### src/rtl/program_loader_pkg.sv
// Shared types and constants for the boot-time program loader.
package program_loader_pkg;

  localparam int unsigned LenWidth = 16;

  typedef enum logic [2:0] {
    StIdle  = 3'd0,
    StLenLo = 3'd1,
    StLenHi = 3'd2,
    StData  = 3'd3,
    StWrite = 3'd4,
    StCheck = 3'd5,
    StDone  = 3'd6,
    StErr   = 3'd7
  } state_e;

endpackage

### src/rtl/loader_byte_packer.sv
// Packs payload bytes little-endian into a word and keeps the running XOR checksum.
module loader_byte_packer #(
  parameter int unsigned word_width = 32,
  parameter int unsigned WE_width   = 4
) (
  input  logic                  clk_i,
  input  logic                  rst_i,
  input  logic                  clear_i,
  input  logic                  byte_valid_i,
  input  logic [7:0]            byte_i,
  output logic [word_width-1:0] word_o,
  output logic [7:0]            checksum_o,
  output logic                  word_done_o
);

  localparam int unsigned IdxW = (WE_width > 1) ? $clog2(WE_width) : 1;

  logic [IdxW-1:0]       idx_q;
  logic [word_width-1:0] word_q;
  logic [7:0]            chk_q;

  assign word_done_o = byte_valid_i && (idx_q == IdxW'(WE_width - 1));
  assign word_o      = word_q;
  assign checksum_o  = chk_q;

  always_ff @(posedge clk_i or posedge rst_i) begin
    if (rst_i) begin
      idx_q  <= '0;
      word_q <= '0;
      chk_q  <= '0;
    end else if (clear_i) begin
      idx_q  <= '0;
      word_q <= '0;
      chk_q  <= '0;
    end else if (byte_valid_i) begin
      word_q[{idx_q, 3'b000} +: 8] <= byte_i;
      chk_q                        <= chk_q ^ byte_i;
      idx_q                        <= word_done_o ? '0 : idx_q + IdxW'(1);
    end
  end

endmodule

### src/rtl/program_loader.sv
// Boot loader: receives a length-prefixed, checksummed byte stream and writes it to memory
// word by word, holding the core in reset until a load completes with a good checksum.
module program_loader
  import program_loader_pkg::*;
#(
  parameter int unsigned word_width    = 32,
  parameter int unsigned address_width = 12,
  parameter int unsigned WE_width      = 4
) (
  input  logic                     clk,
  input  logic                     rst,
  input  logic                     start,
  input  logic [7:0]               rx_data,
  input  logic                     rx_valid,
  output logic                     rx_ready,
  output logic [address_width-3:0] mem_A,
  output logic [word_width-1:0]    mem_W,
  output logic [WE_width-1:0]      mem_WE,
  output logic                     core_rst,
  output logic                     busy,
  output logic                     done,
  output logic                     error
);

  localparam int unsigned WordAddrW = address_width - 2;
  // One extra bit so a full image (2^WordAddrW words) does not wrap the counter.
  localparam int unsigned CntW      = address_width - 1;
  localparam int unsigned MaxWords  = 1 << WordAddrW;

  state_e                state_q, state_d;
  logic [CntW-1:0]       addr_q, addr_d, addr_inc;
  logic [LenWidth-1:0]   len_q, len_d, len_rx;
  logic [7:0]            len_lo_q, len_lo_d;
  logic                  transfer, clear, byte_valid, word_done;
  logic [7:0]            checksum;
  logic [word_width-1:0] word;

  assign transfer   = rx_valid & rx_ready;
  assign byte_valid = transfer && (state_q == StData);
  assign len_rx     = {rx_data, len_lo_q};
  assign addr_inc   = addr_q + CntW'(1);

  loader_byte_packer #(
    .word_width (word_width),
    .WE_width   (WE_width)
  ) u_packer (
    .clk_i        (clk),
    .rst_i        (rst),
    .clear_i      (clear),
    .byte_valid_i (byte_valid),
    .byte_i       (rx_data),
    .word_o       (word),
    .checksum_o   (checksum),
    .word_done_o  (word_done)
  );

  always_ff @(posedge clk or posedge rst) begin
    if (rst) begin
      state_q  <= StIdle;
      addr_q   <= '0;
      len_q    <= '0;
      len_lo_q <= '0;
    end else begin
      state_q  <= state_d;
      addr_q   <= addr_d;
      len_q    <= len_d;
      len_lo_q <= len_lo_d;
    end
  end

  always_comb begin
    state_d  = state_q;
    addr_d   = addr_q;
    len_d    = len_q;
    len_lo_d = len_lo_q;
    clear    = 1'b0;
    case (state_q)
      StIdle, StDone, StErr: begin
        if (start) begin
          state_d = StLenLo;
          addr_d  = '0;
          clear   = 1'b1;
        end
      end
      StLenLo: begin
        if (transfer) begin
          len_lo_d = rx_data;
          state_d  = StLenHi;
        end
      end
      StLenHi: begin
        if (transfer) begin
          len_d = len_rx;
          if (32'(len_rx) > MaxWords) begin
            state_d = StErr;
          end else if (len_rx == '0) begin
            state_d = StCheck;
          end else begin
            state_d = StData;
          end
        end
      end
      StData: begin
        if (word_done) state_d = StWrite;
      end
      StWrite: begin
        addr_d  = addr_inc;
        state_d = (32'(addr_inc) == 32'(len_q)) ? StCheck : StData;
      end
      StCheck: begin
        if (transfer) state_d = (rx_data == checksum) ? StDone : StErr;
      end
      default: state_d = StIdle;
    endcase
  end

  // All outputs decode registered state, so an asynchronous reset clears them at once.
  assign rx_ready = (state_q == StLenLo) || (state_q == StLenHi) ||
                    (state_q == StData)  || (state_q == StCheck);
  assign busy     = rx_ready || (state_q == StWrite);
  assign core_rst = busy || (state_q == StErr);
  assign done     = (state_q == StDone);
  assign error    = (state_q == StErr);
  assign mem_WE   = (state_q == StWrite) ? '1 : '0;
  assign mem_A    = addr_q[WordAddrW-1:0];
  assign mem_W    = word;

endmodule

### config.mk
export PLATFORM = ihp-sg13g2
export DESIGN_NAME = program_loader
export DESIGN_NICKNAME = d
export VERILOG_FILES = /design/src/rtl/program_loader_pkg.sv /design/src/rtl/loader_byte_packer.sv /design/src/rtl/program_loader.sv
export SDC_FILE = /design/constraint.sdc
export NUM_CORES = 1
export LEC_CHECK = 0
export BUFFER_PORTS_ARGS = -buffer_cell sg13g2_buf_2
export CAP_MARGIN = 20
export CORE_MARGIN = 20
export CORE_UTILIZATION = 50
export DETAILED_ROUTE_END_ITERATION = 16
export PLACE_DENSITY_LB_ADDON = 0.08
export SETUP_SLACK_MARGIN = 0.1
export SLEW_MARGIN = 20
export SYNTH_ARGS = -nofsm -noshare
export SYNTH_HDL_FRONTEND = slang
export SYNTH_SLANG_ARGS = --single-unit
### constraint.sdc
create_clock -name clk -period 2.1 [get_ports clk]
set_clock_uncertainty 0.05 [all_clocks]
set_input_delay 0.105 -clock clk [delete_from_list [all_inputs] [get_ports clk]]
set_output_delay 0.105 -clock clk [all_outputs]
set_load 0.01 [all_outputs]
==> results of run 1 <==
## tightest hold or removal path: stages
cell      delay [ns]
buf_2           0.08
nand2_1         0.04
a21oi_1         0.10
nand2_1         0.05
a221oi_1        0.06
## sequential cells by signal, summed over array words and instances (netlist names)
signal,count
addr_q,11
len_lo_q,8
u_packer.checksum_o,8
u_packer.idx_q,2
u_packer.word_o,32
len_q,16
state_q,3
## timing repair
item,in CTS,in global routing
resized for setup,0,0
hold buffers,2,0
hold endpoints to repair,4,0
## cells by family (layout without fill, tap and decap cells)
kind of cell           after synthesis  after routing  share of synthesized area
AO/OA/AOI/OAI                       80             80                      0.105
XOR/XNOR                            26             26                     0.0511
buffers and inverters               57            140                     0.0575
flip-flops                          80             80                      0.531
multiplexers                        28             28                     0.0690
AND/OR/NAND/NOR                    163            163                      0.186
## cell usage after synthesis, types with 3 or more instances
cell type and instances:
dfrbpq_1 80, nand2_1 75, a21oi_1 33, buf_1 31, nor2_1 29, o21ai_1 28, mux2_1 27, xor2_1 20
inv_1 17, a22oi_1 11, nor2b_1 9, a21o_1 7, buf_2 6, nand3_1 6, nor3_1 6, xnor2_1 6
or2_1 5, and2_1 4, nand2b_1 4, nand3b_1 4, nor4_1 4, and4_1 3, nand4_1 3, or4_1 3
## power by group through the flow
stage / Combinational [W] / Clock [W] / Sequential [W]
after CTS: 0.00132 / 0.000959 / 0.00299
after global routing: 0.00144 / 0.00102 / 0.00303
after global placement: 0.00128 / 0 / 0.00300
after floorplan: 0.000887 / 0 / 0.00298
after detailed placement: 0.00132 / 0 / 0.00301
final: 0.00130 / 0.000946 / 0.00298
## layer usage
layer | vias up | routed length (um) | global-route usage | part of all wire
Metal1 | 1671 | - | - | -
Metal4 | 0 | 519 | 0.00122 | 0.037
Metal2 | 1476 | 7500 | 0.195 | 0.53
Metal5 | - | 0 | 0 | 0
Metal3 | 65 | 6130 | 0.112 | 0.43
## final cells by class
class	instances	area (um2)	area share
Sequential cell	80	3920	0.469
Inverter	17	92.5	0.0111
Clock buffer	17	392	0.0469
Multi-Input combinational cell	297	3040	0.364
Timing Repair Buffer	106	904	0.108
## worst max path at each step
stage,startpoint,to,depth (start not counted)
2_1_floorplan,rst,addr_q[0],1
3_3_place_gp,addr_q[1],state_q[1],6
3_5_place_dp,addr_q[1],state_q[2],6
4_1_cts,addr_q[1],state_q[1],6
5_1_grt,addr_q[1],state_q[2],6
6_report,addr_q[1],state_q[2],6
## metrics by stage
stage	setup WS [ns]	hold slack [ns]	std cells	util
after floorplan	0.349	0.229	434	-
after global placement	0.472	0.236	498	0.559
after detailed placement	0.459	0.242	498	0.559
after CTS	0.456	0.0834	517	0.589
after global routing	0.352	0.102	517	0.589
final	0.484	0.0954	517	0.589
==> metrics, run 1 <==
Peak VDD IR=0.00735 V; max-slew violation count=0; Combinational Power Share=0.249; nets=531; slowest CP cell=nand3_1; Tot Pwr=0.00523 W; PwrDens=627 nW/um2; largest net degree at the start of global routing=17; number of well taps=0; WP data required=2.24 ns; Setup CP Type=reg2reg; Vias/cell=6.21; Die Height=162 um; actual slew at the worst max-slew pin=0.360 ns; Hold Fails Final Rpt=0; Routed Antenna Nets=0; TritonCTS clock tree=done; final instance area=8350 um2; maximum clock rate=619 MHz; worst hold path class=in2reg; worst skew pair latency=0.34 ns; H-tree depth reported by CTS=4; reg2reg start=addr_q[1]; Avg WL per Cell=27.4 um; syn nets=446; clock root cell=buf_4; Worst R2R End=state_q[2]; grt ovf=0; FILL cells=728; crit path max fanout=8; Reg clk slew, reported paths=0.03 ns; Synth area leaders=dfrbpq_1, nand2_1, mux2_1; part of the power in registers=0.570; synth warn=1; switching part of the total=0.243; status=finished with violations; DRC=0; Mapped Cells=434; fraction of layout cells with a size suffix above 1=0.170; Core Box Area=14200 um2; total CTS buffers=17; Cell Chain, Critical Path=nand3_1 -> nor3_2 -> xnor2_1 -> and4_1 -> nand4_1 -> a221oi_1; Worst setup EP type=flip-flop; vias in the first global route=3208; DIE AREA=26100 um2; startpoint types=flip-flop; Synth cell types=33; n_diodes=0; Worst path top cell family by delay=simple AND/OR/NAND/NOR gates; Clock Sinks=80; DP Wirelength=11000 um; Core Rows=31; NetSw=0.00127 W; global-route wire length before repair=21900 um; RSZ-0062 raised after global routing=no; hold path start=start; sequential area share after synthesis=0.531; LEAKAGE=413 nW; area grow syn2layout=13.0%; flop2flop setup slack=0.48 ns; synthesis-stage register bit count=80; WP buf/inv=0; Die Width=162 um; syn avg cell area=17.0 um2; fin crit period=1.62 ns; Setup Buffers After CTS=0; max-fanout violation count=1; Total GRT Usage=0.0746; Iteration-0 DRC Markers=161; CTS Buffer Depth=2; fin crit share=0.770; RePlAce Congestion=0.505; CP max stage delay=0.31 ns; Placement Cell Area=7920 um2; via count=3212; setup TNS=0 ns; R2R cell count=6; Hold EP=state_q[2]; endpoints failing setup=0; antenna violations before repair=0; Main synth FF type=dfrbpq_1; MaxCap Viol Count=0; Initial Utilization=0.521; IO buf count=62; Slew headroom=0.856; internal power=0.00396 W; 1st-pass router iterations=4; leading cell types in the layout, fill and taps excluded=dfrbpq_1, nand2_1, buf_2; WL final=14100 um; Synth top area share=0.531; clock power share=0.181; failing checks=fanout limit; Mapped Area=7380 um2; WP data arrival=1.76 ns; # IOs=63; Hold Path Stages=5; commonest non-fill, non-tap cell in the layout=dfrbpq_1; most area-hungry cell type in the Yosys netlist=dfrbpq_1
Note: power is estimated with default switching activity, not from simulation.
==> run 2: changes to the inputs <==
--- a/config.mk
+++ b/config.mk
@@ -5,6 +5,7 @@
 export SDC_FILE = /design/constraint.sdc
 export NUM_CORES = 1
 export LEC_CHECK = 0
+export ABC_AREA = 1
 export BUFFER_PORTS_ARGS = -buffer_cell sg13g2_buf_2
 export CAP_MARGIN = 20
 export CORE_MARGIN = 20
==> constraint.sdc (replaced) <==
create_clock -name clk -period 1.3 [get_ports clk]
set_clock_uncertainty 0.05 [all_clocks]
set_input_delay 0.065 -clock clk [delete_from_list [all_inputs] [get_ports clk]]
set_output_delay 0.065 -clock clk [all_outputs]
set_load 0.01 [all_outputs]
==> metrics, run 2 <==
antenna violations before repair=0 (unchanged); Synth top area share=0.558 (was 0.531); Avg WL per Cell=22.7 um (was 27.4 um); simple-gate share of the synthesized area=0.205 (was 0.186); H-tree depth reported by CTS=4 (unchanged); slowest CP cell=dfrbpq_2 (was nand3_1); Synth cell types=28 (was 33); max-fanout violation count=1 (unchanged); Main synth FF type=dfrbpq_1 (unchanged); Synth area leaders=dfrbpq_1, nand2_1, o21ai_1 (was dfrbpq_1, nand2_1, mux2_1); Iteration-0 DRC Markers=201 (was 161); Post-synth top cells=nand2_1, dfrbpq_1, o21ai_1 (was dfrbpq_1, nand2_1, a21oi_1); max FFs per register=32 (unchanged); Hold Fails Final Rpt=0 (unchanged); Critical Path Source=addr_q[1] (unchanged); leading cell types in the layout, fill and taps excluded=buf_1, dfrbpq_1, buf_2 (was dfrbpq_1, nand2_1, buf_2); Compound-Gate Fraction of Synth Area=0.119 (was 0.105); fin crit share=1.12 (was 0.770); startpoint types=flip-flop (unchanged); Tot Pwr=0.00911 W (was 0.00523 W); maximum clock rate=687 MHz (was 619 MHz); Setup CP Type=reg2reg (unchanged); Total GRT Usage=0.0760 (was 0.0746); setup TNS=-0.395 ns (was 0 ns); Mapped Cells=431 (was 434); fin crit period=1.45 ns (was 1.62 ns); reg2reg start=addr_q[1] (unchanged); vias in the first global route=3522 (was 3208); CP max stage delay=0.20 ns (was 0.31 ns); fraction of layout cells with a size suffix above 1=0.271 (was 0.170); Mapped Area=7020 um2 (was 7380 um2); DP Wirelength=10500 um (was 11000 um); failing checks=fanout limit, setup timing (was fanout limit); worst hold path class=in2reg (unchanged); WL final=14300 um (was 14100 um); Vias/cell=5.60 (was 6.21); CTS Buffer Depth=2 (unchanged); top-count cell post-synth=nand2_1 (was dfrbpq_1); total CTS buffers=17 (unchanged); Die Height=158 um (was 162 um); Initial Utilization=0.524 (was 0.521); RSZ-0062 raised after global routing=yes (was no); xor/xnor share of the synthesized area=0.0393 (was 0.0511); hold path start=start (unchanged); largest net degree at the start of global routing=17 (unchanged); Hold Path Stages=7 (was 5); grt ovf=0 (unchanged); max-slew violation count=0 (unchanged); hold slack=0.131 ns (was 0.0954 ns); TritonCTS clock tree=done (unchanged); syn avg cell area=16.3 um2 (was 17.0 um2); # IOs=63 (unchanged); MaxCap Viol Count=0 (unchanged); Worst setup EP type=flip-flop (unchanged); Clock Sinks=80 (unchanged); n_diodes=0 (unchanged); status=finished with violations (unchanged); Routed Antenna Nets=0 (unchanged); commonest non-fill, non-tap cell in the layout=buf_1 (was dfrbpq_1); endpoints failing setup=4 (was 0); synthesis-stage register bit count=80 (unchanged); worst setup margin=-0.155 ns (was 0.484 ns); clock root cell=buf_4 (unchanged); Peak VDD IR=0.0147 V (was 0.00735 V); Core Rows=30 (was 31); DRC=0 (unchanged); number of well taps=0 (unchanged); Die Width=158 um (was 162 um); Cell Chain, Critical Path=nand3_1 -> nor3_2 -> nand4_1 -> buf_2 -> xnor2_1 -> xnor2_1 -> nor2_1 -> nand3_1 -> nand2_1 -> nand2_2 -> a21oi_2 (was nand3_1 -> nor3_2 -> xnor2_1 -> and4_1 -> nand4_1 -> a221oi_1); area grow syn2layout=34.8% (was 13.0%); WP data required=1.46 ns (was 2.24 ns); DIE AREA=25100 um2 (was 26100 um2); Layout Cells excl Fill=630 (was 517); RePlAce Congestion=0.499 (was 0.505); nets=629 (was 531); synth warn=1 (unchanged); global-route wire length before repair=22100 um (was 21900 um); largest family of logic cells by synthesized area=simple AND/OR/NAND/NOR gates (unchanged); via count=3525 (was 3212); # placed instances=563 (was 498); Reg clk slew, reported paths=0.03 ns (about the same); crit path max fanout=4 (was 8); R2R cell count=11 (was 6); PwrDens=963 nW/um2 (was 627 nW/um2); syn nets=443 (was 446); worst skew pair latency=0.33 ns (was 0.34 ns); WP data arrival=1.62 ns (was 1.76 ns); most area-hungry cell type in the Yosys netlist=dfrbpq_1 (unchanged); Slew headroom=0.908 (was 0.856); Core Box Area=13400 um2 (was 14200 um2); 1st-pass router iterations=4 (unchanged); IO buf count=62 (unchanged); LEAKAGE=316 nW (was 413 nW); sequential area share after synthesis=0.558 (was 0.531); actual slew at the worst max-slew pin=0.230 ns (was 0.360 ns); post-synthesis mux area share=0.0103 (was 0.0690)
-- run 2: stage by stage --
step | setup slack (ns) | instance area [um2] | util
6_report | -0.155 | 9460 | 0.707
5_1_grt | -0.295 | 9460 | 0.707
4_1_cts | -0.155 | 9080 | 0.678
3_5_place_dp | -0.178 | 8190 | 0.612
3_3_place_gp | -0.118 | 8190 | 0.612
2_1_floorplan | -0.0651 | 7040 | -
-- run 2: timing repair --
action,4_1_cts,5_1_grt
cloned,0,0
pin swaps,8,21
hold buffers,10,0
resized for setup,30,43
setup buffers,13,12
setup endpoints to repair,53,74
hold endpoints to repair,19,0
-- run 2: logic make-up (layout without fill, tap and decap cells) --
| family | count (synthesis) | after routing |
|---|---|---|
| buffers and inverters | 71 | 270 |
| AO/OA/AOI/OAI | 82 | 82 |
| AND/OR/NAND/NOR | 175 | 175 |
| flip-flops | 80 | 80 |
| XOR/XNOR | 19 | 19 |
| multiplexers | 4 | 4 |
-- run 2: metal layers --
layer | wire, um | global-route usage
Metal5 | 0 | 0
Metal4 | 492 | 0
Metal3 | 5800 | 0.114
Metal2 | 7980 | 0.200
-- run 2: power by group --
| part | internal, W | total [W] | switching (W) |
|---|---|---|---|
| registers | 0.00425 | 0.00452 | 0.000274 |
| logic | 0.00148 | 0.00288 | 0.00140 |
| clock network | 0.00106 | 0.00171 | 0.000650 |
| total | 0.00678 | 0.00911 | 0.00233 |
-- run 2: critical path, delay by kind of cell (launching register included) --
kind                   cells  cell delay (ns)
AND/OR/NAND/NOR            7             0.69
XOR/XNOR                   2             0.24
AO/OA/AOI/OAI              1             0.06
buffers and inverters      1             0.11
flip-flops                 1             0.20
-- run 2: final cells by class --
type                    instances  area, um2
inverters                      46        281
flip-flops and latches         80       3930
fillers                       623       3930
clock buffers                  32        501
multi-input cells             280       2740
repair buffers                192       2010
-- run 2: worst paths after layout --
kind	end	slack (ns)
worst min register to register	len_lo_q[2]	0.24
max in group asynchronous	u_packer.word_o[4]	0.45
worst min-delay path	addr_q[8]	0.13
worst max register to register	state_q[2]	-0.15
min in group asynchronous	u_packer.checksum_o[2]	0.30
worst max-delay path	state_q[2]	-0.15
==> run 3: changes to the inputs <==
--- a/config.mk
+++ b/config.mk
@@ -10,6 +10,7 @@
 export CAP_MARGIN = 20
 export CORE_MARGIN = 20
 export CORE_UTILIZATION = 50
+export CTS_BUF_LIST = sg13g2_buf_8 sg13g2_buf_16
 export DETAILED_ROUTE_END_ITERATION = 16
 export PLACE_DENSITY_LB_ADDON = 0.08
 export SETUP_SLACK_MARGIN = 0.1
==> metrics, run 3 (synthesis gave the netlist of run 2 again) <==
status=finished with violations (unchanged); failing checks=fanout limit, setup timing (unchanged); number of well taps=0 (unchanged); pre-CTS WS=-0.178 ns (unchanged); fin crit share=1.15 (was 1.12); fin crit period=1.50 ns (was 1.45 ns); Initial Utilization=0.524 (unchanged); 1st-pass router iterations=4 (unchanged); n_diodes=0 (unchanged); global-route wire length before repair=22400 um (was 22100 um); MaxCap Viol Count=0 (unchanged); Tot Pwr=0.0105 W (was 0.00911 W); max FFs per register=32 (unchanged); Reg clk slew, reported paths=0.03 ns (about the same); hold path start=rx_valid (was start); WP data required=1.43 ns (was 1.46 ns); Metal4 Wirelength=476 um (was 492 um); IO buf count=62 (unchanged); fraction of layout cells with a size suffix above 1=0.327 (was 0.271); WL final=15100 um (was 14300 um); vias in the first global route=3534 (was 3522); crit path max fanout=4 (unchanged); DIE AREA=25100 um2 (unchanged); Setup CP Type=reg2reg (unchanged); H-tree depth reported by CTS=4 (unchanged); worst setup margin=-0.197 ns (was -0.155 ns); total CTS buffers=17 (unchanged); DRC=0 (unchanged); antenna violations before repair=0 (unchanged); reg2reg start=addr_q[0] (was addr_q[1]); Peak VDD IR=0.0164 V (was 0.0147 V); LEAKAGE=295 nW (was 316 nW); Die Width=158 um (unchanged); PwrDens=1030 nW/um2 (was 963 nW/um2); endpoints failing setup=3 (was 4); max-fanout violation count=1 (unchanged); Routed Antenna Nets=0 (unchanged); maximum clock rate=668 MHz (was 687 MHz); max-slew violation count=0 (unchanged); RePlAce Congestion=0.499 (unchanged); via count=3583 (was 3525); TritonCTS clock tree=done (unchanged); CTS Buffer Depth=2 (unchanged); Die Height=158 um (unchanged); RSZ-0062 raised after global routing=yes (unchanged); Clock Sinks=80 (unchanged); startpoint types=flip-flop (unchanged); largest net degree at the start of global routing=17 (unchanged); Total GRT Usage=0.0773 (was 0.0760); Core Rows=30 (unchanged); grt ovf=0 (unchanged); leading cell types in the layout, fill and taps excluded=buf_1, buf_2, dfrbpq_1 (was buf_1, dfrbpq_1, buf_2); Metal2 WL=8560 um (was 7980 um); Slew headroom=0.902 (was 0.908); worst hold path class=in2reg (unchanged); Iteration-0 DRC Markers=249 (was 201); Core Box Area=13400 um2 (unchanged); # IOs=63 (unchanged); WP data arrival=1.63 ns (was 1.62 ns); Worst setup EP type=flip-flop (unchanged); nets=639 (was 629); commonest non-fill, non-tap cell in the layout=buf_1 (unchanged); Vias/cell=5.60 (about the same); Hold Fails Final Rpt=0 (unchanged); worst skew pair latency=0.30 ns (was 0.33 ns); routed length on Metal3=6080 um (was 5800 um); Critical Path Source=addr_q[0] (was addr_q[1]); Avg WL per Cell=23.6 um (was 22.7 um); actual slew at the worst max-slew pin=0.246 ns (was 0.230 ns); clock root cell=buf_8 (was buf_4); area grow syn2layout=45.9% (was 34.8%); DP Wirelength=10500 um (unchanged)
==> run 3: final cells by class <==
| type | instances | area, um2 |
|---|---|---|
| clock buffers | 17 | 749 |
| multi-input cells | 280 | 2860 |
| fillers | 543 | 3150 |
| clock inverters | 15 | 81.6 |
| inverters | 46 | 288 |
| flip-flops and latches | 80 | 3930 |
| repair buffers | 202 | 2330 |
==> run 3: worst paths after layout <==
check | end | slack, ns | cells past startpoint
hold / removal | len_q[6] | 0.04 | 4
hold reg to reg | len_lo_q[2] | 0.24 | 2
min in group asynchronous | u_packer.checksum_o[2] | 0.34 | 3
setup reg to reg | state_q[2] | -0.20 | 11
setup / recovery | state_q[2] | -0.20 | 11
max in group asynchronous | u_packer.word_o[23] | 0.39 | 5
==> run 3: worst max-delay path: stages (launching register included) <==
cell and delay, ns:
dfrbpq_2 0.20, nand3_1 0.15, nor3_2 0.12, nand4_1 0.14, buf_2 0.13, xnor2_1 0.12, xnor2_1 0.12, nor2_1 0.08
nand3_1 0.10, nand2_1 0.06, nand2_2 0.05, a21oi_2 0.06
==> run 3: where the power goes <==
| group | internal, W | switching, W |
|---|---|---|
| logic | 0.00173 | 0.00154 |
| clock network | 0.00187 | 0.000816 |
| registers | 0.00426 | 0.000281 |
==> run 3: metal layers <==
metal,vias to the layer above,GRT usage,part of all wire
Metal5,-,0,0
Metal4,0,0,0.031
Metal3,84,0.115,0.40
Metal2,1626,0.205,0.57
Metal1,1873,-,-
==> run 3: repair_timing <==
| item | CTS | global route |
|---|---|---|
| pin swaps | 5 | 39 |
| gates resized for setup | 23 | 101 |
| endpoints found under the setup margin | 53 | 81 |
| setup buffers | 12 | 24 |
| hold buffers | 9 | 0 |
| hold endpoints to repair | 12 | 0 |
==> run 3: stage by stage <==
stage | setup TNS (ns) | hold slack [ns] | cells | utilization | area, um2
2_1_floorplan | -0.0725 | 0.139 | 431 | - | 7040
3_3_place_gp | -0.196 | 0.229 | 563 | 0.612 | 8190
3_5_place_dp | -0.299 | 0.233 | 563 | 0.612 | 8190
4_1_cts | -0.344 | 0.0379 | 616 | 0.697 | 9330
5_1_grt | -1.12 | 0.0332 | 640 | 0.765 | 10200
6_report | -0.505 | 0.0426 | 640 | 0.765 | 10200
